File: src/rtl/uart_rx.sv
// 8N1 UART receiver with 16x oversampling driven by an external sample_trigger strobe.
// The start bit is qualified at mid-bit; data and stop bits are sampled every 16 triggers after that point.
module uart_rx (
  input  logic       clk,
  input  logic       rst_n,
  input  logic       sample_trigger,
  input  logic       serial_data,
  output logic [7:0] data,
  output logic       valid,
  output logic       framing_error,
  output logic       busy
);

  typedef enum logic [2:0] {
    IDLE      = 3'd0,
    START     = 3'd1,
    DATA      = 3'd2,
    STOP      = 3'd3,
    WAIT_IDLE = 3'd4
  } state_t;

  localparam logic [3:0] MID_LAST = 4'd7;   // 8th low sample, counting the detection sample
  localparam logic [3:0] BIT_LAST = 4'd15;  // 16th trigger: one full bit later
  localparam logic [2:0] IDX_LAST = 3'd7;

  state_t     state, state_next;
  logic       sync1, rx_s;
  logic [3:0] cnt, cnt_next;
  logic [2:0] bit_idx, bit_idx_next;
  logic [7:0] shift, shift_next;
  logic [7:0] data_next;
  logic       valid_next, fe_next;

  // Two-flop synchronizer for the asynchronous line; idles at mark.
  always_ff @(posedge clk) begin
    if (!rst_n) begin
      sync1 <= 1'b1;
      rx_s  <= 1'b1;
    end else begin
      sync1 <= serial_data;
      rx_s  <= sync1;
    end
  end

  // Next-state logic; nothing advances between sample triggers.
  always_comb begin
    state_next   = state;
    cnt_next     = cnt;
    bit_idx_next = bit_idx;
    shift_next   = shift;
    data_next    = data;
    valid_next   = 1'b0;
    fe_next      = 1'b0;
    if (sample_trigger) begin
      case (state)
        IDLE: begin
          if (!rx_s) begin
            state_next = START;
            cnt_next   = 4'd1;
          end else begin
            cnt_next = 4'd0;
          end
        end
        START: begin
          if (cnt == MID_LAST) begin
            cnt_next     = 4'd0;
            bit_idx_next = 3'd0;
            if (!rx_s) begin
              state_next = DATA;
            end else begin
              state_next = IDLE;
            end
          end else begin
            cnt_next = cnt + 4'd1;
          end
        end
        DATA: begin
          if (cnt == BIT_LAST) begin
            cnt_next            = 4'd0;
            shift_next[bit_idx] = rx_s;
            if (bit_idx == IDX_LAST) begin
              state_next = STOP;
            end else begin
              bit_idx_next = bit_idx + 3'd1;
            end
          end else begin
            cnt_next = cnt + 4'd1;
          end
        end
        STOP: begin
          // Leaving at stop mid-bit leaves half a bit to catch a back-to-back start edge.
          if (cnt == BIT_LAST) begin
            cnt_next = 4'd0;
            if (rx_s) begin
              data_next  = shift;
              valid_next = 1'b1;
              state_next = IDLE;
            end else begin
              fe_next    = 1'b1;
              state_next = WAIT_IDLE;
            end
          end else begin
            cnt_next = cnt + 4'd1;
          end
        end
        WAIT_IDLE: begin
          if (rx_s) begin
            state_next = IDLE;
            cnt_next   = 4'd0;
          end else begin
            cnt_next = 4'd0;
          end
        end
        default: begin
          state_next = IDLE;
          cnt_next   = 4'd0;
        end
      endcase
    end else begin
      state_next = state;
    end
  end

  // State, counters, shift register and registered outputs.
  always_ff @(posedge clk) begin
    if (!rst_n) begin
      state         <= IDLE;
      cnt           <= 4'd0;
      bit_idx       <= 3'd0;
      shift         <= 8'h00;
      data          <= 8'h00;
      valid         <= 1'b0;
      framing_error <= 1'b0;
      busy          <= 1'b0;
    end else begin
      state         <= state_next;
      cnt           <= cnt_next;
      bit_idx       <= bit_idx_next;
      shift         <= shift_next;
      data          <= data_next;
      valid         <= valid_next;
      framing_error <= fe_next;
      busy          <= (state_next != IDLE);
    end
  end

endmodule
File: config.mk
export PLATFORM = asap7
export DESIGN_NAME = uart_rx
export DESIGN_NICKNAME = d
export VERILOG_FILES = /design/src/rtl/uart_rx.sv
export SDC_FILE = /design/constraint.sdc
export NUM_CORES = 1
export LEC_CHECK = 0
export BUFFER_PORTS_ARGS = -buffer_cell BUFx4_ASAP7_75t_R
export CAP_MARGIN = 20
export CORE_UTILIZATION = 53
export CORNER = TC
export CTS_CLUSTER_SIZE = 40
export DETAILED_ROUTE_END_ITERATION = 6
export PLACE_DENSITY = 0.77
export SKIP_LAST_GASP = 1
export SLEW_MARGIN = 10
export SYNTH_ARGS = -nofsm -noshare
export SYNTH_HDL_FRONTEND = slang
export SYNTH_SLANG_ARGS = --single-unit
File: constraint.sdc
# times in ps, capacitances in fF
create_clock -name clk -period 290 [get_ports clk]
set_input_delay 58 -clock clk [delete_from_list [all_inputs] [get_ports clk]]
set_output_delay 58 -clock clk [all_outputs]
set_load 1 [all_outputs]
# --- Word-level counts from Yosys, hierarchy flattened ---
# Index checks and enable logic that the tools add are counted.
classes:
  n_addsub: 2
  order_cmp: 2
  eq_ne: 10
  muxes: 23
  reduce_logical: 9
ops:
  columns: ["op", "count"]
  rows:
  - ["two-way mux 3 bit", 11]
  - ["case mux 3 bit (5 select lines)", 1]
  - ["case mux 4 bit (3 select lines)", 1]
  - ["bitwise mux 8 bit", 1]
  - ["two-way mux 4 bit", 2]
  - ["AND reduction 4 bit", 2]
  - ["== test 3 x 2 -> 1 bit, second input constant", 2]
  - ["== test 3 bit, second input constant", 2]
  - ["inequality test 2 bit, second input constant", 3]
  - ["case mux 3 bit (2 select lines)", 1]
  - ["AND reduction 5 bit", 1]
  - ["adder 4 x 1 -> 4 bit, second input constant", 1]
  - ["== test 4 x 3 -> 1 bit, second input constant", 1]
  - ["== test 4 bit, second input constant", 1]
  - ["less-than comparator 3 x 4 -> 1 bit, second input constant", 1]
  - ["two-way mux 1 bit", 4]
  - ["adder 3 x 1 -> 3 bit, second input constant", 1]
  - ["demux 1 bit (select 3 bit)", 1]
  - ["== test 3 x 1 -> 1 bit, second input constant", 1]
  - ["greater-or-equal comparator 3 x 1 -> 1 bit, second input constant", 1]
  - ["logical NOT 3 bit", 1]
  - ["AND reduction 3 bit", 1]
  - ["nonzero test 3 bit", 1]
  - ["two-way mux 2 bit", 1]
  - ["3 further kinds", 3]
totals:
  reg_bits: 31
  inputBits: 4
  word_cells: 56

# --- Depth between registers and ports, before layout ---
# Gate-level depths: netlist (run 1).
logic_depth:
  ltp_word: 6
  mapped_depth: 8

# --- Worst setup path before layout (run 1) ---
# No wires, ideal clock.
synth_timing:
  path_type: "register -> register"
  from: "register cnt[0]"
  to: "register data[2]"
  setup_ps: 20.1
  arrival_ps: 264.7
  t_required_ps: 269.9
  setup_slack_ps: 5.2
  path_stages_with_launch: 8
  synth_period_minus_slack_ps: 284.8
  cell_sequence: "DFFHQNx1 OR4x1 OR4x1 OR3x1 BUFx6f BUFx12f NAND2x1 OA211x2"
synth_between:
  elab_chain_cells: 2
synth_rtl:
  columns: ["item", "line_no", "text"]
  rows:
  - ["start: declaration", "28", "logic [3:0] cnt, cnt_next;"]
  - ["start signal: assignment", "137", "cnt <= cnt_next;"]
  - ["== test 4 bit", "92", "if (cnt == BIT_LAST) begin"]
  - ["AND reduction 4 bit (no line)", null, null]
  - ["end signal: assignment", "140", "data <= data_next;"]
  - ["end: declaration", "8", "output logic [7:0] data,"]
# No other way between the ends.
# A chain may end at the register's enable or synchronous reset.

# --- Worst setup path in the final report (run 1) ---
# Same ends and word-level chain as after synthesis.

==> metrics.txt, run 1 <==
Final Instance Area=roughly 25 sq um; Worst-Skew Late Latency=between 50 and 60 ps; Final #Nets=approximately 200; Clock transition at path regs=between 30 and 40 ps; CTS root buf=BUFx2; Netlist cell types=25; Sequential Area=9.04 sq um; Max-Cap Viols=0; launching element type of the critical path=flop; Via density=6.00; RSZ-0062 raised after global routing=no; CTS tree=built; Die X=8.48 um; first-pass GRT wire length=between 500 and 600 um; Bufs and invs on worst path=1; FF+latch count, synth=31; clk_skew=approximately 5.2 ps; CP top delay family=simple AND/OR/NAND/NOR gates; Multi-input gate area=between 10 and 15 sq um; Crit path largest cell delay=approximately 73 ps; Top Ports=15; detailed placement HPWL=between 200 and 300 um; Synth Net Count=184; Hold EP=sync1$_SDFF_PN1_; R2R Setup Slk=between 15 and 20 ps; CP cell instances=OR4x1 > OR4x1 > OR3x1 > BUFx6f > NAND2x1 > OA211x2; # rows=23; CTS max path bufs=2; relative slew slack=0.762; Crit Path Class=flop to flop; hold_buf cts=0; die height=8.48 um; slowest CP cell=DFFHQNx1; min Tclk post-route=about 270 ps; Core Area=between 30 and 40 sq um; GPL Wtd Cong=between 0.4 and 0.5; Avg WL per Cell=about 1.4 um; final non-filler cell total=between 200 and 250; static leakage=about 0.024 uW; most frequent cells in the layout=DFFHQNx1 (31), INVx1 (30), NAND2x1 (19); Worst EP required=approximately 330 ps; R2R Path End=data[2]$_SDFFE_PN0P_; Max Slew Vio Count=0; Hold Crit Start=serial_data; number of remaining DRC errors=0; Fmax=3.64 GHz; Tcrit/Tclk final=0.946; Tot GR Track Use=0.0637; # H-tree levels=2; setup bufs post-CTS=0; reg2reg path depth=6; placed inst area=between 20 and 25 sq um; Filler cells=between 200 and 250; Post-CTS Resized=0; Post-DRT Antenna Nets=0; commonest non-fill, non-tap cell in the layout=DFFHQNx1; fraction of layout instances using a drive strength above 1=0.314; worst slew pin tran=roughly 76 ps; largest net degree at the start of global routing=28; clk sink count=31; register area share after synthesis=0.407; IO Port Bufs=14; Area growth syn-to-layout=12.1%; cells after synthesis=180; die footprint=71.9 sq um; Synth Cell Area=around 22 sq um; total power=230 uW; Synthesis Warnings=1; crit-path max FO=17; status=finished clean; Max IR drop VDD=between 0.002 and 0.003 V; R2R Path Start=cnt[0]$_SDFFE_PN0P_; DR pass1 iterations=2; Ant. Diodes=0; initial DRC count=40; Worst Hold Depth=2; Critical Path AT=around 310 ps; GRT overflow=0; Finish-stage setup viols=0; most used cell, CP=OR4x1; fin util=0.625; via count=~1400; Final Hold Viols=0; worst min-delay path class=input port to flop; Avg Inst Size Synth=about 0.12 sq um; WL final=about 330 um; Starting Density=0.557; crit path capture type=flop; pwr dens=a little over 9000 nW/um^2; Final TNS setup=0 ps; vias in the first global route=about 1400; cts bufs inserted=5; dpl cells=232
-- report_power, final --
group          switching (uW)  leakage (uW)  internal, uW
Sequential               2.51       0.00682           128
Clock                    43.0      0.000861          39.5
Combinational            8.59        0.0162          8.26
-- worst reg2reg max path, stage delays in order (launching register included) --
cell and delay (ps):
DFFHQNx1 73, OR4x1 46, OR4x1 39, OR3x1 33
BUFx6f 26, NAND2x1 18, OA211x2 28
-- flip-flops by register name, indices dropped and copies added (netlist names) --
name           flops
data               8
shift              8
cnt                4
bit_idx            3
state              3
busy               1
framing_error      1
rx_s               1
sync1              1
valid              1
-- cell families (layout without fill, tap and decap cells) --
| family | count (synthesis) | after routing | share of synthesized area |
|---|---|---|---|
| and+or+nand+nor | 60 | 60 | 0.245 |
| AOI/OAI and AO/OA | 45 | 45 | 0.227 |
| buffers and inverters | 44 | 58 | 0.121 |
| DFF | 31 | 31 | 0.407 |
-- synth_stat cells --
library cell / count / area (sq um)
OA21x2: 6 / 0.612
OA211x2: 17 / 1.98
DFFHQNx1: 31 / 9.04
BUFx6f: 2 / 0.292
AO211x2: 1 / 0.233
OAI21x1: 5 / 0.583
BUFx12f: 1 / 0.262
INVx1: 30 / 1.31
AND4x1: 1 / 0.102
AND2x2: 4 / 0.350
AND5x1: 4 / 0.467
OR2x2: 5 / 0.437
AOI21x1: 1 / 0.117
INVx2: 1 / 0.0583
AO22x1: 2 / 0.262
AO21x1: 12 / 1.05
OR4x1: 3 / 0.306
NOR2x1: 6 / 0.525
BUFx4f: 1 / 0.117
AOI221x1: 1 / 0.204
AND3x1: 9 / 0.787
BUFx2: 9 / 0.656
OR3x1: 8 / 0.700
OR5x1: 1 / 0.117
NAND2x1: 19 / 1.66
-- through the flow --
| step | setup WS (ps) | hold WS, ps |
|---|---|---|
| floorplan | 5.17 | 45.7 |
| global placement | 22.4 | 46.6 |
| detailed placement | 20.0 | 47.9 |
| CTS | 17.3 | 31.0 |
| global route | 9.46 | 27.8 |
| finish | 15.6 | 32.6 |
-- layout make-up --
class                   instances  area share
clock buffers                   7      0.0275
clock inverters                 1     0.00292
well taps                      46      0.0538
inverters                      31      0.0550
flip-flops and latches         31       0.363
multi-input cells             105       0.421
repair buffers                 19      0.0772
-- routing by layer --
| metal | global-route usage | wire length [um] | up-vias |
|---|---|---|---|
| M1 | - | - | 628 |
| M2 | 0.124 | 122 | 743 |
| M7 | 0 | 0 | - |
| M5 | 0.0250 | 10 | 0 |
| M6 | 0 | 0 | 0 |
| M4 | 0.0322 | 29 | 11 |
| M3 | 0.131 | 168 | 59 |
-- worst max path at each step --
stage	endpoint	startpoint	cells past startpoint	slack, ps
4_1_cts	data[7]$_SDFFE_PN0P_	cnt[0]$_SDFFE_PN0P_	6	17
2_1_floorplan	data[2]$_SDFFE_PN0P_	cnt[0]$_SDFFE_PN0P_	7	5
3_3_place_gp	data[2]$_SDFFE_PN0P_	cnt[0]$_SDFFE_PN0P_	6	22
5_1_grt	data[7]$_SDFFE_PN0P_	cnt[0]$_SDFFE_PN0P_	6	9
3_5_place_dp	data[2]$_SDFFE_PN0P_	cnt[0]$_SDFFE_PN0P_	6	20
6_report	data[2]$_SDFFE_PN0P_	cnt[0]$_SDFFE_PN0P_	6	16
Note: power is estimated with default switching activity, not from simulation.
==> run 2: changes to the inputs <==
--- a/config.mk
+++ b/config.mk
@@ -12,6 +12,7 @@
 export CTS_CLUSTER_SIZE = 40
 export DETAILED_ROUTE_END_ITERATION = 6
 export PLACE_DENSITY = 0.77
+export RECOVER_POWER = 25
 export SKIP_LAST_GASP = 1
 export SLEW_MARGIN = 10
 export SYNTH_ARGS = -nofsm -noshare
==> run 2 against run 1 <==
  * Power barely moved
  * Largest power group unchanged
  * Non-clock buffer count did not move
  * Via count rose by 0.14%
  * Sequential share of layout area rose by 0.064 points
  * Critical endpoint unchanged
  * Global-route usage did not move
  * Sequential cell count did not move
  * Worst setup slack got worse by 0.16 ps
  * Combinational power barely moved
  * Design area fell by 0.18%
  * Critical path depth did not move
  * Wire length did not move
  * Sequential power barely moved
  * Highest routed layer unchanged
==> metrics.txt, run 2 (synthesis results as in run 1) <==
die footprint=between 70 and 80 sq um; commonest non-fill, non-tap cell in the layout=DFFHQNx1; Tot GR Track Use=0.0637; detailed placement HPWL=between 200 and 300 um; Area growth syn-to-layout=11.9%; most frequent cells in the layout=DFFHQNx1 (31), INVx1 (30), NAND2x1 (19); IO Port Bufs=14; crit path capture type=flop; Core Area=between 30 and 40 sq um; Die X=roughly 8.5 um; Post-CTS Resized=0; static leakage=0.0238 uW; Max-Cap Viols=0; CTS root buf=BUFx2; Final TNS setup=0 ps; largest net degree at the start of global routing=28; die height=roughly 8.5 um; Ant. Diodes=0; launching element type of the critical path=flop; clk sink count=31; DR pass1 iterations=2; min Tclk post-route=275 ps; Tcrit/Tclk final=0.947; Starting Density=0.557; Via density=6.01; vias in the first global route=between 1000 and 1500; sequential fraction of design power=0.568; hold_buf cts=0; Avg WL per Cell=1.38 um; Max IR drop VDD=~0.003 V; cts bufs inserted=5; relative slew slack=0.744; clk_skew=between 5 and 6 ps; GRT overflow=0; first-pass GRT wire length=~570 um; Clk pwr share=0.360; CTS tree=built; number of remaining DRC errors=0; worst slew pin tran=82.0 ps; Worst-Skew Late Latency=just over 50 ps; Final Hold Viols=0; # H-tree levels=2; setup bufs post-CTS=0; initial DRC count=40; Fmax=between 3 and 4 GHz; worst min-delay path class=input port to flop; via count=roughly 1400; Critical Path AT=313 ps; Max Slew Vio Count=0; P_int=between 150 and 200 uW; fin util=0.624; Final #Nets=roughly 200; Clock transition at path regs=between 30 and 40 ps; Regs by FF count=data: 8 flops, shift: 8 flops, cnt: 4 flops; CTS max path bufs=2; status=finished clean; Worst EP required=between 300 and 400 ps; pwr dens=9220 nW/um^2; Crit Path Class=flop to flop; Switch Pwr=between 50 and 60 uW; fraction of layout instances using a drive strength above 1=0.314; # rows=23; Comb power frac=0.073; GPL Wtd Cong=0.462; RSZ-0062 raised after global routing=no; sw frac=0.236; crit-path max FO=17; Post-DRT Antenna Nets=0; WL final=331 um; Finish-stage setup viols=0; Top Ports=15
[run 2: changes by cell type in the layout (fill, tap and decap cells not counted)]
cell,before,now
BUFx3,4,3
BUFx2,5,7
BUFx4,14,13
[run 2: final timing paths]
kind                                           from  slack (ps)                    to  depth (start not counted)
worst min register to register     sync1$_SDFF_PN1_          47       rx_s$_SDFF_PN1_                          1
worst max-delay path            cnt[0]$_SDFFE_PN0P_          15  data[2]$_SDFFE_PN0P_                          6
worst max register to register  cnt[0]$_SDFFE_PN0P_          15  data[2]$_SDFFE_PN0P_                          6
worst min-delay path                    serial_data          33      sync1$_SDFF_PN1_                          2
[run 2: critical path, cell delays in order, from the launching register on]
cell and delay (ps):
DFFHQNx1 73, OR4x1 45, OR4x1 39, OR3x1 33, BUFx6f 26, NAND2x1 14
OA211x2 28
[run 2: through the flow]
| stage | cells | setup slack [ps] | total power (uW) | hold WS [ps] | instance area, sq um |
|---|---|---|---|---|---|
| after floorplan | 180 | 5.17 | 151 | 45.7 | 22.2 |
| after global placement | 232 | 22.4 | 152 | 46.6 | 24.2 |
| after detailed placement | 232 | 20.0 | 153 | 47.9 | 24.2 |
| after CTS | 240 | 17.3 | 231 | 31.0 | 24.9 |
| after global routing | 240 | 9.24 | 236 | 27.8 | 24.9 |
| final | 240 | 15.5 | 229 | 32.6 | 24.9 |
[run 2: cell type report]
cell class	instances	area, sq um
fill	213	15.0
multi-input combinational	105	10.5
sequential	31	9.04
timing repair buffer	19	1.88
inverter	31	1.37
tap	46	1.34
clock buffer	7	0.685
clock inverter	1	0.0729
[run 2: per-layer routing]
metal	wire length, um	vias up	track usage
M6	0	0	0
M5	10	0	0.0250
M1	-	628	-
M3	168	60	0.131
M4	30	11	0.0322
M2	121	744	0.124
M7	0	-	0
[run 2: power groups by stage]
stage | Clock (uW) | Combinational, uW | Sequential [uW]
6_report | 82.5 | 16.7 | 130
5_1_grt | 87.9 | 17.4 | 130
4_1_cts | 84.0 | 16.8 | 130
3_5_place_dp | 0 | 16.8 | 136
3_3_place_gp | 0 | 16.6 | 136
2_1_floorplan | 0 | 15.7 | 135
==> run 3: changes to the inputs <==
--- a/config.mk
+++ b/config.mk
@@ -7,11 +7,10 @@
 export LEC_CHECK = 0
 export BUFFER_PORTS_ARGS = -buffer_cell BUFx4_ASAP7_75t_R
 export CAP_MARGIN = 20
-export CORE_UTILIZATION = 53
+export CORE_UTILIZATION = 40
 export CORNER = TC
 export CTS_CLUSTER_SIZE = 40
 export DETAILED_ROUTE_END_ITERATION = 6
-export PLACE_DENSITY = 0.77
 export RECOVER_POWER = 25
 export SKIP_LAST_GASP = 1
 export SLEW_MARGIN = 10
==> run 3 against run 2 <==
  * Critical path depth decreased by 1
  * Core utilization is 16 points lower
  * Final cell count grew 2.9%
  * Die area grew 24%
  * Wire length is 4.5% higher
  * Critical endpoint is now shift[6]$_SDFFE_PN0P_
  * Sequential power hardly changed
  * Highest routed layer unchanged
  * Largest cell class unchanged
  * Register-to-register slack lost 2 ps
==> metrics.txt, run 3 (synthesis results as in run 1) <==
min Tclk post-route=276 ps; crit path capture type=flop; Die X=about 9.5 um; via count=approximately 1400; first-pass GRT wire length=roughly 600 um; Avg WL per Cell=between 1 and 1.5 um; Regs by FF count=data: 8 flops, shift: 8 flops, cnt: 4 flops; Via density=approximately 6; CP cell instances=OR3x1 > NOR2x1 > AND4x1 > AO21x1 > OA211x2; Tot GR Track Use=0.0521; Final #Nets=197; clk_skew=approximately 4.2 ps; reg2reg path depth=5; final non-filler cell total=247; clk sink count=31; CTS root buf=BUFx2; pwr dens=9100 nW/um^2; commonest non-fill, non-tap cell in the layout=DFFHQNx1; Hold Crit Start=serial_data; launching element type of the critical path=flop; R2R Path Start=cnt[0]$_SDFFE_PN0P_; largest net degree at the start of global routing=28; Post-DRT Antenna Nets=0; R2R Path End=shift[6]$_SDFFE_PN0P_; Max-Cap Viols=0; pre-CTS setup slack=about 17 ps; # H-tree levels=2; Crit Path Class=flop to flop; die footprint=89.4 sq um; GRT overflow=0; worst setup margin=13.7 ps; Core Area=53.9 sq um; Top Ports=15; relative slew slack=0.730; Bufs and invs on worst path=0; Worst Hold Depth=2; Max Slew Vio Count=0; Crit path largest cell delay=~73 ps; CP top delay family=simple AND/OR/NAND/NOR gates; number of remaining DRC errors=0; dpl cells=240; Ant. Diodes=0; Worst EP required=around 330 ps; fraction of layout instances using a drive strength above 1=0.311; CTS tree=built; initial DRC count=44; total power=228 uW; CTS max path bufs=2; Critical Path AT=roughly 310 ps; R2R Setup Slk=~14 ps; Finish-stage setup viols=0; hold_buf cts=0; slowest CP cell=DFFHQNx1; # rows=27; Tcrit/Tclk final=0.953; DR pass1 iterations=3; setup bufs post-CTS=0; WL final=346 um; GPL Wtd Cong=between 0.4 and 0.5; Hold EP=sync1$_SDFF_PN1_; vias in the first global route=~1400; Final Hold Viols=0; status=finished clean; Post-CTS Resized=0; Starting Density=0.412; Fmax=between 3 and 4 GHz; RSZ-0062 raised after global routing=no; Clock transition at path regs=roughly 30 ps; Area growth syn-to-layout=12.7%; worst min-delay path class=input port to flop; fin util=0.464; Max IR drop VDD=0.00167 V; Final TNS setup=0 ps; detailed placement HPWL=250 um; die height=around 9.5 um; crit-path max FO=9; worst slew pin tran=about 86 ps; static leakage=~0.024 uW; IO Port Bufs=14; most frequent cells in the layout=DFFHQNx1 (31), INVx1 (30), NAND2x1 (19); Filler cells=between 200 and 300; cts bufs inserted=5; Worst-Skew Late Latency=~50 ps
-- run 3: per-stage QoR --
stage	hold slack, ps	area, sq um
after floorplan	45.7	22.2
after global placement	46.3	24.4
after detailed placement	47.4	24.4
after CTS	33.1	25.1
after global routing	30.3	25.0
final	34.1	25.0
-- run 3: layout make-up --
class / instances / area (sq um) / area share
Inverter: 31 / 1.37 / 0.0547
Timing Repair Buffer: 19 / 1.88 / 0.0751
Sequential cell: 31 / 9.04 / 0.361
Multi-Input combinational cell: 105 / 10.5 / 0.419
Clock buffer: 7 / 0.685 / 0.0274
Tap cell: 54 / 1.57 / 0.0629
-- run 3: worst max path at each step --
stage                        startpoint                     to  slack (ps)  depth (start not counted)
finish              cnt[0]$_SDFFE_PN0P_  shift[6]$_SDFFE_PN0P_          14                          5
global route        cnt[0]$_SDFFE_PN0P_  shift[6]$_SDFFE_PN0P_           7                          5
CTS                 cnt[0]$_SDFFE_PN0P_  shift[6]$_SDFFE_PN0P_          16                          5
detailed placement  cnt[0]$_SDFFE_PN0P_  shift[6]$_SDFFE_PN0P_          17                          5
global placement    cnt[0]$_SDFFE_PN0P_  shift[6]$_SDFFE_PN0P_          18                          5
floorplan           cnt[0]$_SDFFE_PN0P_   data[2]$_SDFFE_PN0P_           5                          7
-- run 3: per-layer routing --
layer  vias to the layer above  part of all wire  track usage  wire length [um]
M7                           -                 0            0                 0
M6                           0                 0            0                 0
M5                           0             0.023       0.0169                 8
M4                          11             0.075       0.0227                26
M3                          53              0.48        0.101               166
M2                         748              0.42        0.114               144
M1                         627                 -            -                 -
-- run 3: power breakdown --
part           switching (uW)  leakage [uW]  total, uW  internal, uW
Sequential               2.17       0.00682        130           128
Clock                    42.8      0.000784       81.0          38.2
Combinational            9.01        0.0161       17.1          8.03
-- run 3: worst register-to-register path: stages (launching register included) --
cell and delay (ps):
DFFHQNx1 73, OR3x1 45, NOR2x1 27, AND4x1 65, AO21x1 29, OA211x2 26
